File: src/rtl/lsu_pkg.sv
// lsu_pkg: shared access-mode codes, load FSM encoding and lane helpers
// for the MEM-stage store-buffer bridge.
package lsu_pkg;

  localparam logic [3:0] M_WORD  = 4'd0;
  localparam logic [3:0] M_BYTE  = 4'd1;
  localparam logic [3:0] M_HALF  = 4'd2;
  localparam logic [3:0] M_BYTEU = 4'd3;
  localparam logic [3:0] M_HALFU = 4'd4;
  localparam logic [3:0] M_DWORD = 4'd5;

  localparam logic [1:0] SZ_B = 2'd0;
  localparam logic [1:0] SZ_H = 2'd1;
  localparam logic [1:0] SZ_W = 2'd2;
  localparam logic [1:0] SZ_D = 2'd3;

  typedef enum logic [1:0] {
    L_IDLE = 2'd0,
    L_REQ  = 2'd1,
    L_WAIT = 2'd2
  } lstate_t;

  function automatic int lanes(input int dw);
    return dw / 8;
  endfunction

  // access size; DWORD folds to WORD on a 32-bit bus
  function automatic logic [1:0] mode_size(
    input logic [3:0] m,
    input logic       wide
  );
    logic [1:0] s;
    s = SZ_W;
    unique case (1'b1)
      (m == M_BYTE) || (m == M_BYTEU): s = SZ_B;
      (m == M_HALF) || (m == M_HALFU): s = SZ_H;
      (m == M_DWORD):                  s = wide ? SZ_D : SZ_W;
      default:                         s = SZ_W;
    endcase
    return s;
  endfunction

  function automatic logic mode_unsigned(input logic [3:0] m);
    return (m == M_BYTEU) || (m == M_HALFU);
  endfunction

endpackage

File: src/rtl/lsu_lane_align.sv
// lsu_lane_align: store byte-enable / lane replication (LOAD=0)
// or load lane extraction with sign/zero extension (LOAD=1).
module lsu_lane_align
  import lsu_pkg::*;
#(
  parameter int DATA_W = 32,
  parameter bit LOAD   = 1'b0
) (
  input  logic [3:0]                  mode,
  input  logic [$clog2(DATA_W/8)-1:0] off,
  input  logic [DATA_W-1:0]           din,
  output logic [DATA_W/8-1:0]         be,
  output logic [DATA_W-1:0]           dout
);

  localparam int  NL   = lanes(DATA_W);
  localparam logic WIDE = (DATA_W == 64);

  logic [1:0] sz;
  assign sz = mode_size(mode, WIDE);

  if (LOAD) begin : g_ld
    logic [DATA_W-1:0] sh;
    logic              sx8;
    logic              sx16;

    assign sh   = din >> {off, 3'b000};
    assign sx8  = ~mode_unsigned(mode) & sh[7];
    assign sx16 = ~mode_unsigned(mode) & sh[15];
    assign be   = '1;

    // pick the addressed lane and extend it to full width
    always_comb begin
      dout = sh;
      unique case (sz)
        SZ_B:    dout = {{(DATA_W-8){sx8}}, sh[7:0]};
        SZ_H:    dout = {{(DATA_W-16){sx16}}, sh[15:0]};
        SZ_W:    dout = DATA_W'($signed(sh[31:0]));
        default: dout = sh;
      endcase
    end
  end else begin : g_st
    // replicate store data into every lane and enable the addressed bytes
    always_comb begin
      be   = '0;
      dout = din;
      unique case (sz)
        SZ_B: begin
          be   = NL'(1) << off;
          dout = {NL{din[7:0]}};
        end
        SZ_H: begin
          be   = NL'(3) << off;
          dout = {(NL/2){din[15:0]}};
        end
        SZ_W: begin
          be   = NL'(15) << off;
          dout = {(NL/4){din[31:0]}};
        end
        default: begin
          be   = '1;
          dout = din;
        end
      endcase
    end
  end

endmodule

File: src/rtl/lsu_store_buffer_bridge.sv
// lsu_store_buffer_bridge: MEM-stage store FIFO + blocking load FSM.
// Optional LSU_ALIGN_EXC_EN raises AdEL/AdES on misaligned accesses.
module lsu_store_buffer_bridge
  import lsu_pkg::*;
#(
  parameter int DATA_W     = 32,
  parameter int ADDR_W     = 32,
  parameter int SBUF_DEPTH = 4
) (
  input  logic                clk,
  input  logic                reset,
  input  logic                req_valid,
  output logic                req_ready,
  input  logic                req_we,
  input  logic [3:0]          req_mode,
  input  logic [ADDR_W-1:0]   req_addr,
  input  logic [DATA_W-1:0]   req_wdata,
  input  logic                int_req,
  output logic                ld_valid,
  output logic [DATA_W-1:0]   ld_data,
  output logic                exc_valid,
  output logic                exc_store,
  output logic                busy,
  output logic                m_valid,
  input  logic                m_ready,
  output logic                m_we,
  output logic [ADDR_W-1:0]   m_addr,
  output logic [DATA_W/8-1:0] m_byteen,
  output logic [DATA_W-1:0]   m_wdata,
  input  logic                m_rvalid,
  input  logic [DATA_W-1:0]   m_rdata
);

  localparam int   NL   = lanes(DATA_W);
  localparam int   LB   = $clog2(NL);
  localparam int   PW   = $clog2(SBUF_DEPTH);
  localparam logic WIDE = (DATA_W == 64);
  localparam logic [PW:0] FULL_CNT = (PW+1)'(SBUF_DEPTH);

  lstate_t fsm;

  logic [ADDR_W-1:0] q_addr [SBUF_DEPTH];
  logic [NL-1:0]     q_be   [SBUF_DEPTH];
  logic [DATA_W-1:0] q_data [SBUF_DEPTH];
  logic [PW-1:0]     head;
  logic [PW-1:0]     tail;
  logic [PW:0]       count;

  logic [ADDR_W-1:0] ld_addr;
  logic [3:0]        ld_mode;
  logic [LB-1:0]     ld_off;

  logic              idle;
  logic              full;
  logic              empty;
  logic              acc;
  logic              misal;
  logic              push;
  logic              pop;
  logic              ld_go;
  logic              drain;
  logic [1:0]        sz;
  logic [LB-1:0]     off;
  logic [LB-1:0]     amask;
  logic [LB-1:0]     off_al;
  logic [ADDR_W-1:0] addr_al;
  logic [NL-1:0]     st_be;
  logic [DATA_W-1:0] st_wdata;
  logic [NL-1:0]     ld_be;
  logic [DATA_W-1:0] ld_ext;

  assign idle  = (fsm == L_IDLE);
  assign full  = (count == FULL_CNT);
  assign empty = (count == '0);

  assign req_ready = idle && !full &&
                     (req_we || !req_valid || empty);
  assign acc = req_valid && req_ready;

  assign sz      = mode_size(req_mode, WIDE);
  assign off     = req_addr[LB-1:0];
  assign amask   = LB'((4'd1 << sz) - 4'd1);
  assign off_al  = off & ~amask;
  assign addr_al = {req_addr[ADDR_W-1:LB], {LB{1'b0}}};

`ifdef LSU_ALIGN_EXC_EN
  assign misal = |(off & amask);
`else
  assign misal = 1'b0;
`endif

  assign push  = acc && req_we && !int_req && !misal;
  assign ld_go = acc && !req_we && !misal;
  assign drain = idle && !empty;
  assign pop   = drain && m_ready;

  lsu_lane_align #(
    .DATA_W (DATA_W),
    .LOAD   (1'b0)
  ) u_st_align (
    .mode (req_mode),
    .off  (off_al),
    .din  (req_wdata),
    .be   (st_be),
    .dout (st_wdata)
  );

  lsu_lane_align #(
    .DATA_W (DATA_W),
    .LOAD   (1'b1)
  ) u_ld_align (
    .mode (ld_mode),
    .off  (ld_off),
    .din  (m_rdata),
    .be   (ld_be),
    .dout (ld_ext)
  );

  assign m_valid  = drain || (fsm == L_REQ);
  assign m_we     = drain;
  assign m_addr   = drain ? q_addr[head] :
                    (fsm == L_REQ) ? ld_addr : '0;
  assign m_byteen = drain ? q_be[head] :
                    (fsm == L_REQ) ? ld_be : '0;
  assign m_wdata  = drain ? q_data[head] : '0;
  assign busy     = !empty || !idle;

  // store entry capture at the tail
  always_ff @(posedge clk) begin
    if (push) begin
      q_addr[tail] <= addr_al;
      q_be[tail]   <= st_be;
      q_data[tail] <= st_wdata;
    end
  end

  // FIFO pointers and occupancy
  always_ff @(posedge clk) begin
    if (reset) begin
      head  <= '0;
      tail  <= '0;
      count <= '0;
    end else begin
      if (push) tail <= tail + 1'b1;
      if (pop)  head <= head + 1'b1;
      unique case ({push, pop})
        2'b10:   count <= count + 1'b1;
        2'b01:   count <= count - 1'b1;
        default: count <= count;
      endcase
    end
  end

  // blocking load sequencer with registered result
  always_ff @(posedge clk) begin
    if (reset) begin
      fsm      <= L_IDLE;
      ld_valid <= 1'b0;
      ld_data  <= '0;
      ld_addr  <= '0;
      ld_mode  <= '0;
      ld_off   <= '0;
    end else begin
      ld_valid <= 1'b0;
      unique case (fsm)
        L_IDLE: begin
          if (ld_go) begin
            fsm     <= L_REQ;
            ld_addr <= addr_al;
            ld_mode <= req_mode;
            ld_off  <= off_al;
          end
        end
        L_REQ: begin
          if (m_ready) fsm <= L_WAIT;
        end
        L_WAIT: begin
          if (m_rvalid) begin
            fsm      <= L_IDLE;
            ld_valid <= 1'b1;
            ld_data  <= ld_ext;
          end
        end
        default: fsm <= L_IDLE;
      endcase
    end
  end

`ifdef LSU_ALIGN_EXC_EN
  // misalignment exception pulse, one cycle after accept
  always_ff @(posedge clk) begin
    if (reset) begin
      exc_valid <= 1'b0;
      exc_store <= 1'b0;
    end else begin
      exc_valid <= acc && misal && !(req_we && int_req);
      exc_store <= acc && misal && req_we && !int_req;
    end
  end
`else
  assign exc_valid = 1'b0;
  assign exc_store = 1'b0;
`endif

endmodule
File: config.mk
export PLATFORM = ihp-sg13g2
export DESIGN_NAME = lsu_store_buffer_bridge
export DESIGN_NICKNAME = d
export VERILOG_FILES = /design/src/rtl/lsu_pkg.sv /design/src/rtl/lsu_lane_align.sv /design/src/rtl/lsu_store_buffer_bridge.sv
export SDC_FILE = /design/constraint.sdc
export NUM_CORES = 1
export LEC_CHECK = 0
export BUFFER_PORTS_ARGS = -buffer_cell sg13g2_buf_2
export CAP_MARGIN = 25
export CORE_ASPECT_RATIO = 1.4
export CORE_UTILIZATION = 55
export CTS_CLUSTER_DIAMETER = 30
export DETAILED_ROUTE_END_ITERATION = 12
export PLACE_DENSITY_LB_ADDON = 0.05
export SLEW_MARGIN = 20
export SYNTH_ARGS = -nofsm -noshare
export SYNTH_HDL_FRONTEND = slang
export SYNTH_SLANG_ARGS = --single-unit
File: constraint.sdc
create_clock -name clk -period 2.4 [get_ports clk]
set_input_delay 0.24 -clock clk [delete_from_list [all_inputs] [get_ports clk]]
set_output_delay 0.24 -clock clk [all_outputs]
set_load 0.02 [all_outputs]
## Word-level counts from Yosys, hierarchy flattened

Memories as Yosys holds them, arrays and structs flattened. A register that Yosys moved wholly into a read port is not among the register bits.
Index checks and enable logic that the tools add are counted.

- $add $sub $neg: 5
- Equal/unequal tests: 19
- Shift operators: 5
- Mux-type cells: 24
- Bitwise operators: 6
- Reductions and logical operators: 32

Operator list:

| kind | count |
|---|---|
| case mux 32 bit (2 select lines) | 2 |
| 2-to-1 mux 32 bit | 3 |
| >> shifter 32 x 5 -> 32 bit | 1 |
| 2-to-1 mux 2 bit | 9 |
| equality test 4 x 2 -> 1 bit, second input constant | 4 |
| case mux 4 bit (3 select lines) | 1 |
| logical OR 1 bit | 9 |
| equality test 2 x 1 -> 1 bit, second input constant | 4 |
| equality test 4 x 1 -> 1 bit, second input constant | 2 |
| equality test 4 x 3 -> 1 bit, second input constant | 2 |
| logical AND 1 bit | 8 |
| 2-to-1 mux 4 bit | 2 |
| case mux 2 bit (2 select lines) | 2 |
| equality test 2 bit, second input constant | 3 |
| logical NOT 1 bit | 6 |
| logical NOT 2 bit | 3 |
| case mux 2 bit (3 select lines) | 1 |
| case mux 3 bit (2 select lines) | 1 |
| adder 2 x 1 -> 2 bit, second input constant | 2 |
| != test 2 bit, second input constant | 2 |
| AND reduction 2 bit | 2 |
| << shifter 1 x 2 -> 4 bit, first input constant | 1 |
| << shifter 2 x 2 -> 4 bit, first input constant | 1 |
| << shifter 4 x 2 -> 4 bit, first input constant | 1 |
| 15 further kinds | 19 |

- Register bits: 78
- Bits in writable memories: 264
- Input port bits: 107
- Output and inout port bits: 107
- Logic and storage cells: 103
- Memories: 3

Memories:

| name | depth | bits a word | read ports | clocked after memory_dff | wr ports | line | text |
|---|---|---|---|---|---|---|---|
| q_data | 4 | 32 | 1 | 1 | 1 | lsu_store_buffer_bridge.sv:44 | `logic [DATA_W-1:0] q_data [SBUF_DEPTH];` |
| q_addr | 4 | 30 | 1 | 1 | 1 | lsu_store_buffer_bridge.sv:42 | `logic [ADDR_W-1:0] q_addr [SBUF_DEPTH];` |
| q_be | 4 | 4 | 1 | 1 | 1 | lsu_store_buffer_bridge.sv:43 | `logic [NL-1:0] q_be [SBUF_DEPTH];` |

## Longest topological paths before layout

Gate-level depths: netlist of run 1.

- Depth in word-level cells: 9
- Gate-level depth with buffers: 9
- Gate-level depth less buffers: 5

## Modules after synthesis

From an unflattened synthesis of run 1, not the netlist that was laid out.

- Cell total of the unflattened synthesis: 1,392
- Area, all modules: 31,487.6 um^2

By module, submodules not included:

| module | times used | cells each | area an instance (um^2) | sequential area each (um^2) |
|---|---|---|---|---|
| lsu_store_buffer_bridge | 1 | 1,153 | 28,922.0 | 16,852.1 |
| lsu_lane_align (u_ld_align) | 1 | 148 | 1,520.4 | 0.0 |
| lsu_lane_align (u_st_align) | 1 | 91 | 1,045.1 | 0.0 |

## Worst setup path after synthesis of run 1

No wires, ideal clock.

- Path type: register -> output
- Start point: register (tool-made name)
- End point: output m_addr[27]
- Arrival: 1.087 ns
- Data required time: 2.160 ns
- Path slack: 1.073 ns
- Stages on the path, launching flop included: 7
- Path buffers: 3
- Cell sequence: dfrbpq_1 buf_1 buf_2 buf_2 mux4_1 a22oi_1 inv_1

RTL lines:

| item | line | text |
|---|---|---|
| end: declaration | lsu_store_buffer_bridge.sv:27 | `output logic [ADDR_W-1:0] m_addr,` |

## Final worst setup path of run 1

- Start point: register fsm[1]
- End point: output m_addr[12]

- Word-level cells in the longest chain between the ends: 3
- Elaborated cells between the ends (all ways): 5
- Those cells by class: 1 x eq/ne; 2 x mux; 2 x reduce/logical

RTL lines:

| item | line | text |
|---|---|---|
| start: declaration | lsu_store_buffer_bridge.sv:40 | `lstate_t fsm;` |
| start signal: assignment | lsu_store_buffer_bridge.sv:157 | `fsm <= L_IDLE;` |
| start signal: assignment | lsu_store_buffer_bridge.sv:168 | `fsm <= L_REQ;` |
| start signal: assignment | lsu_store_buffer_bridge.sv:175 | `if (m_ready) fsm <= L_WAIT;` |
| equality test 2 x 1 -> 1 bit / logical NOT 2 bit (equally long branches) | lsu_store_buffer_bridge.sv:122, lsu_store_buffer_bridge.sv:72 |  |
| 2-to-1 mux 32 bit / logical AND 1 bit (equally long branches) | lsu_store_buffer_bridge.sv:122, lsu_store_buffer_bridge.sv:94 |  |
| 2-to-1 mux 32 bit * | lsu_store_buffer_bridge.sv:121 | `assign m_addr = drain ? q_addr[head] :` |

Every way passes the cells marked *; elsewhere a longest branch is shown, timed or not.

==> metrics.md, run 1 <==
| Metric | Value |
|---|---|
| Failing checks | max-fanout violations |
| Final period util | 0.907 |
| DR WL Metal4 | 1250 um |
| Hold path endpoint | ld_addr[10] |
| Setup CP Type | register to output pin |
| RR Endpoint | ld_addr[30] |
| Hold Path Cell Cnt | 3 |
| Leak | 1180 nW |
| Metal2 wire length | between 30000 and 40000 um |
| CP bufs+invs | 4 |
| H-Tree Depth | 4 |
| CP arrival | slightly below 2000 ps |
| Hold slack | ~43 ps |
| Largest stage delay on the critical path | 420 ps |
| Fin. max-slew vios | 0 |
| Share of cells above drive strength 1 | 0.179 |
| Max-fanout violation count | 1 |
| Port bufs | between 200 and 250 |
| Buffers from clock root to sink, at most | 3 |
| Via Count | 12152 |
| DRC | 0 |
| Clk slew on worst S/H paths | about 20 ps |
| Effective utilization at floorplan | 0.558 |
| CTS tree | done |
| Critical Path RT | ~2200 ps |
| Antenna violations before repair | 0 |
| Worst reg-to-reg path cell count | 6 |
| Slew Limit Headroom | 0.772 |
| Most frequent cells in the layout | 344 x dfrbpq_1, 344 x tiehi, 223 x nand2_1 |
| Worst setup path start | fsm[1] |
| CP max-delay cell | nor2b_1 |
| Yosys cell types | 31 |
| Critical path, cell by cell | nor2_1 > nor2b_1 > buf_4 > buf_1 > a22oi_1 > inv_1 > buf_2 |
| Hold_sp | req_addr[10] |
| Vias in the first global route | about 13000 |
| Final setup viols | 0 |
| Netlist Area Pre-Place | ~0.03 mm^2 |
| Maximum VDD drop | ~10 mV |
| Layout area overhead | 34.2% |
| PD cells | 543 mW/mm^2 |
| Post-synth top flop | dfrbpq_1 |
| Final HPWL DP | 45600 um |
| Core Box Area | between 0.05 and 0.06 mm^2 |
| Slew @ Worst Pin | roughly 570 ps |
| Crit-path leading delay family | simple AND/OR/NAND/NOR gates |
| Clk Latency, worst-skew pair | about 400 ps |
| Achievable Freq | approximately 460 MHz |
| Syn. warnings | 1 |
| R2R Setup Slk | approximately 800 ps |
| Final hold vios | 0 |
| Post-Route WL | 60600 um |
| First-pass GRT wire length | just over 90000 um |
| CTS Buf Count | 99 |
| Largest net degree at the start of global routing | 17 |
| Postcts setup bufs | 0 |
| Gate Count Post-Synth | approximately 1400 |
| Register area share after synthesis | 0.565 |
| Type of destination of the critical path | output pin |
| Ant. Diodes | 0 |
| Critical path fanouts, max | 8 |
| Total global routing overflow | 0 |
| Max Clock Skew | 11.0 ps |
| Die Wd | ~230 um |
| Die height | 310 um |
| FP Rows | 72 |
| Pre-antenna DRT Iters | 4 |
| Fin crit period | between 2000 and 2500 ps |
| Tapcells inserted | 0 |
| Status | finished, violations left |
| 1st-iter DRT viols | 587 |
| Fin nets | 2194 |
| # IOs | around 210 |
| Antenna-violating nets left | 0 |
| Startpoint class of the critical path | register |
| Routed len/inst | 28.1 um |
| Via density | around 5.6 |
| CTS sink cnt | ~340 |
| Max cap viols | 0 |
| TNS Setup | 0 ps |
| Clock root cell | buf_8 |
| Worst hold path class | primary input to register |
| Total track usage | 0.110 |
| GPL Wtd Cong | between 0.5 and 0.6 |
| Die ar. | between 0.07 and 0.08 mm^2 |
| Metal3 routed WL | around 25000 um |
| Register bit total from synthesis | 344 |
| Unrepaired setup endpoints after global routing | false |
| Mean post-synth cell area | between 20 and 25 um^2 |
| Worst r2r src | count[0] |
cell families after synthesis:
family,count (synthesis),share of synthesized area
muxes,237,0.189
DFF,344,0.565
xor gates and xnor gates,6,0.00292
other,2,0.000487
buffers and inverters,158,0.0541
AOI/OAI and AO/OA,282,0.0903
and+or+nand+nor,362,0.0976
cell usage after synthesis (2+ instances only):
cell      instances  area [um^2]
dfrbpq_1        344        16900
nand2_1         223         1620
mux2_1          170         3080
o21ai_1         145         1320
a21oi_1          84          762
mux4_1           67         2550
buf_1            47          341
buf_4            46          668
and2_1           44          399
a22oi_1          40          434
inv_1            40          218
nor2_1           19          138
nand3_1          16          145
nor2b_1          16          145
or2_1            15          136
buf_2            14          127
buf_8            11          259
nand2b_1         11         99.8
a221oi_1          9          131
xnor2_1           6         87.1
nand4_1           5         54.4
a21o_1            4         50.8
nand3b_1          3         38.1
and3_1            2         25.4
nor3_1            2         18.1
nor3_2            2         32.7
or3_1             2         25.4
metrics by stage:
step            util  power, mW  std cells  instance area [um^2]  worst slack, ps
5_1_grt        0.749       22.3       2159                 40000             37.6
3_5_place_dp   0.636       11.5       1983                 34000              622
4_1_cts        0.749       21.8       2159                 40000              185
2_1_floorplan      -       10.7       1737                 32300             1070
6_report       0.749       21.7       2159                 40000              224
3_3_place_gp   0.636       11.5       1983                 34000              646
metal layers:
metal / share of wire / up-vias / GRT usage
Metal2: 0.57 / 5611 / 0.293
Metal4: 0.021 / 0 / 0.00120
Metal1: - / 6361 / -
Metal3: 0.41 / 180 / 0.161
Metal5: 0 / - / 0
where the power goes:
group          switching (mW)  internal [mW]
Combinational            1.24           1.24
Clock                    2.61           7.61
Sequential              0.270           8.75
Total                    4.11           17.6
what timing repair did:
action,4_1_cts,5_1_grt
resized for setup,0,0
endpoints found under the hold margin,3,0
hold buffers,3,0
endpoints found under the setup margin,0,0
final cells by class:
class                      instances  area (um^2)
clock buffer                     134         5690
multi-input combinational        887        11300
sequential                       344        16900
clock inverter                    39          288
inverter                          40          218
fill                            2177        13400
tie                              348         2530
timing repair buffer             367         3110
sequential cells by signal, indices dropped and copies added (netlist names), named ones only:
signal / cells
ld_valid: 1
q_data: 128
ld_data: 32
q_addr: 120
ld_addr: 30
ld_mode: 4
count: 3
ld_off: 2
tail: 2
q_be: 16
head: 2
fsm: 2
how the worst max path moves through the flow:
| stage | endpoint | slack [ps] | depth (start not counted) |
|---|---|---|---|
| floorplan | m_addr[27] | 1070 | 6 |
| global route | m_addr[12] | 40 | 7 |
| finish | m_addr[12] | 220 | 7 |
| global placement | m_addr[3] | 650 | 7 |
| CTS | m_addr[8] | 190 | 7 |
| detailed placement | q_data[2][1] | 620 | 8 |
worst min-delay path, delay by kind of cell:
| family | cells | cell delay (ps) |
|---|---|---|
| AO/OA/AOI/OAI | 1 | 50 |
| buffers and inverters | 1 | 80 |
| AND/OR/NAND/NOR | 1 | 40 |
(Power assumes the default switching activity.)
==> run 2, diff against run 1 <==
--- a/config.mk
+++ b/config.mk
@@ -5,11 +5,11 @@
 export SDC_FILE = /design/constraint.sdc
 export NUM_CORES = 1
 export LEC_CHECK = 0
+export ABC_AREA = 1
 export BUFFER_PORTS_ARGS = -buffer_cell sg13g2_buf_2
 export CAP_MARGIN = 25
 export CORE_ASPECT_RATIO = 1.4
 export CORE_UTILIZATION = 55
-export CTS_CLUSTER_DIAMETER = 30
 export DETAILED_ROUTE_END_ITERATION = 12
 export PLACE_DENSITY_LB_ADDON = 0.05
 export SLEW_MARGIN = 20
==> run 2 against run 1 <==
Compared with the run above: the run now ends clean; maximum frequency up 2.9%; sequential cell count stayed put; worst hold slack gained 110 ps; register-to-register slack worse by 220 ps; via count is 26% higher; sequential share of layout area is 1.9 points higher; utilization is 6.8 points lower; cell area shrank 4.3%; count of clock-buffer cells in the layout shrank 77; first-iteration DRC count is 44% higher; total power fell by 10%; largest cell class unchanged.
==> metrics.md, run 2 <==
| Metric | Value |
|---|---|
| Post-Route WL | 67100 um (was 60600 um) |
| Startpoint class of the critical path | register (unchanged) |
| Register area share after synthesis | 0.537 (was 0.565) |
| # IOs | 214 (unchanged) |
| Postcts setup bufs | 0 (unchanged) |
| Largest Register | q_data (unchanged) |
| H-Tree Depth | 3 (was 4) |
| Syn. warnings | 1 (unchanged) |
| PD cells | 509 mW/mm^2 (was 543 mW/mm^2) |
| Clk Latency, worst-skew pair | 270 ps (was 400 ps) |
| Fin nets | 2834 (was 2194) |
| Largest net degree at the start of global routing | 9 (was 17) |
| Leak | 1330 nW (was 1180 nW) |
| CTS sink cnt | 344 (unchanged) |
| Final setup viols | 0 (unchanged) |
| Ranking of synthesized cells by area | dfrbpq_1 54%, o21ai_1 13%, a21oi_1 9.2%, nand2_1 5.3%, inv_1 4.8% (was dfrbpq_1 57%, mux2_1 10%, mux4_1 8.6%, nand2_1 5.4%, o21ai_1 4.4%) |
| DRC | 0 (unchanged) |
| Worst hold path class | primary input to register (unchanged) |
| Most common cell in the synthesized netlist | o21ai_1 (was dfrbpq_1) |
| Clk slew on worst S/H paths | 20 ps (about the same) |
| Yosys top cell area share | 0.537 (was 0.565) |
| Core Box Area | 0.0563 mm^2 (was 0.0534 mm^2) |
| Clock root cell | buf_16 (was buf_8) |
| Antenna violations before repair | 0 (unchanged) |
| Filler cells | 2814 (was 2177) |
| Final period util | 0.881 (was 0.907) |
| Layout area overhead | 22.0% (was 34.2%) |
| Most frequent cells in the layout | 434 x o21ai_1, 344 x dfrbpq_1, 344 x tiehi (was 344 x dfrbpq_1, 344 x tiehi, 223 x nand2_1) |
| GPL Wtd Cong | 0.534 (was 0.560) |
| Gate Count Post-Synth | 2044 (was 1391) |
| Fin crit period | 2110 ps (was 2180 ps) |
| TNS Setup | 0 ps (unchanged) |
| Total global routing overflow | 0 (unchanged) |
| Die height | 318 um (was 310 um) |
| FP Rows | 74 (was 72) |
| Dominant cell type by area after synthesis | dfrbpq_1 (unchanged) |
| Die ar. | 0.0752 mm^2 (was 0.0719 mm^2) |
| Antenna-violating nets left | 0 (unchanged) |
| CP arrival | 1870 ps (was 1940 ps) |
| Max-fanout violation count | 0 (was 1) |
| Via density | 5.62 (was 5.63) |
| Vias in the first global route | 15053 (was 12811) |
| Critical Path RT | 2160 ps (about the same) |
| Effective utilization at floorplan | 0.558 (about the same) |
| Number of flip-flops under the largest register name | 128 (unchanged) |
| Biggest registers after layout | q_data (128), q_addr (120), ld_data (32) (unchanged) |
| Register bit total from synthesis | 344 (unchanged) |
| Yosys cell types | 30 (was 31) |
| 1st-iter DRT viols | 843 (was 587) |
| Slew @ Worst Pin | 456 ps (was 571 ps) |
| Tapcells inserted | 0 (unchanged) |
| Post-synth top flop | dfrbpq_1 (unchanged) |
| Post-synth top cells | 434 x o21ai_1, 344 x dfrbpq_1, 317 x a21oi_1 (was 344 x dfrbpq_1, 223 x nand2_1, 170 x mux2_1) |
| Final hold vios | 0 (unchanged) |
| Status | finished, final reports clean (was finished, violations left) |
| Slew Limit Headroom | 0.818 (was 0.772) |
| Hold slack | 152 ps (was 43.1 ps) |
| Post-CTS Resized | 0 (unchanged) |
| Routed len/inst | 24.6 um (was 28.1 um) |
| Ant. Diodes | 0 (unchanged) |
| Share of cells above drive strength 1 | 0.108 (was 0.179) |
| Type of destination of the critical path | output pin (unchanged) |
| CTS tree | done (unchanged) |
| Netlist Area Pre-Place | 0.0314 mm^2 (was 0.0298 mm^2) |
| Total track usage | 0.115 (was 0.110) |
| Achievable Freq | 473 MHz (was 460 MHz) |
| Critical path fanouts, max | 8 (unchanged) |
| Port bufs | 209 (unchanged) |
| Fin. max-slew vios | 0 (unchanged) |
| Pre-antenna DRT Iters | 5 (was 4) |
| Via Count | 15340 (was 12152) |
| Mean post-synth cell area | 15.3 um^2 (was 21.4 um^2) |
| Max Clock Skew | 6.01 ps (was 11.0 ps) |
| Setup CP Type | register to output pin (unchanged) |
| Max cap viols | 0 (unchanged) |
| CTS Buf Count | 52 (was 99) |
| Maximum VDD drop | 11.4 mV (was 10.1 mV) |
| First-pass GRT wire length | 102000 um (was 92600 um) |
| Unrepaired setup endpoints after global routing | false (unchanged) |
| Die Wd | 237 um (was 232 um) |
| Final HPWL DP | 53300 um (was 45600 um) |
| Final Util | 0.681 (was 0.749) |
| Commonest non-fill, non-tap cell in the layout | o21ai_1 |
| Post-CTS Hold Fix Bufs | 0 (was 3) |
| Buffers from clock root to sink, at most | 3 (unchanged) |
[run 2: cell count changes after synthesis, sizes merged, moves of 30 or more]
| cell | change |
|---|---|
| mux4 | -67 |
| o21ai | +289 |
| and2 | -41 |
| inv | +237 |
| mux2 | -152 |
| a22oi | -30 |
| nand3 | +37 |
| a21oi | +233 |
| buf | +38 |
| nor2 | +98 |
[run 2: layout make-up]
| type | count | area, um^2 | area share |
|---|---|---|---|
| clock buffer | 57 | 2590 | 0.0675 |
| inverter | 277 | 1510 | 0.0395 |
| multi-input combinational | 1265 | 11100 | 0.291 |
| sequential | 344 | 16900 | 0.440 |
| tie | 348 | 2530 | 0.0660 |
| timing repair buffer | 439 | 3680 | 0.0960 |
[run 2: critical path: stages (launching register included)]
cell and delay (ps):
dfrbpq_1 230, nor2_2 80, nand2_1 50, nand2_1 270
inv_1 330, buf_1 280, nand3_1 130, o21ai_1 80
buf_2 140
[run 2: path summary, 6_finish.rpt]
kind,startpoint,endpoint,slack [ps],cells past startpoint
worst min register to register,q_addr[1][16],q_addr[1][16],290,2
worst min-delay path,req_addr[28],q_addr[0][26],150,3
worst max-delay path,count[0],m_addr[28],290,8
worst max register to register,count[0],q_addr[0][28],580,9
[run 2: report_power, final]
group	total (mW)	switching (mW)	internal, mW
Clock	5.20	1.75	3.45
Combinational	4.33	2.81	1.52
Sequential	9.97	0.411	9.56
[run 2: routing by layer]
metal | routed length [um] | vias up | GRT usage
Metal1 | - | 8017 | -
Metal3 | 27600 | 369 | 0.170
Metal2 | 37200 | 6954 | 0.297
Metal5 | 0 | - | 0
Metal4 | 2330 | 0 | 0.00207
[run 2: kinds of logic after synthesis]
kind of cell,Yosys count,share of synthesized area
flip-flops,344,0.537
other,2,0.000463
XOR/XNOR,3,0.00139
buffers and inverters,433,0.108
multiplexers,18,0.0104
AO/OA/AOI/OAI,771,0.225
AND/OR/NAND/NOR,473,0.118
[run 2: metrics by stage]
stage / cells / worst slack, ps / cell area, um^2 / power [mW]
global route: 2730 / 97.9 / 38300 / 20.3
detailed placement: 2673 / 436 / 35700 / 14.3
global placement: 2673 / 490 / 35700 / 14.2
CTS: 2730 / 264 / 38300 / 19.5
floorplan: 2390 / 929 / 33900 / 12.7
finish: 2730 / 286 / 38300 / 19.5
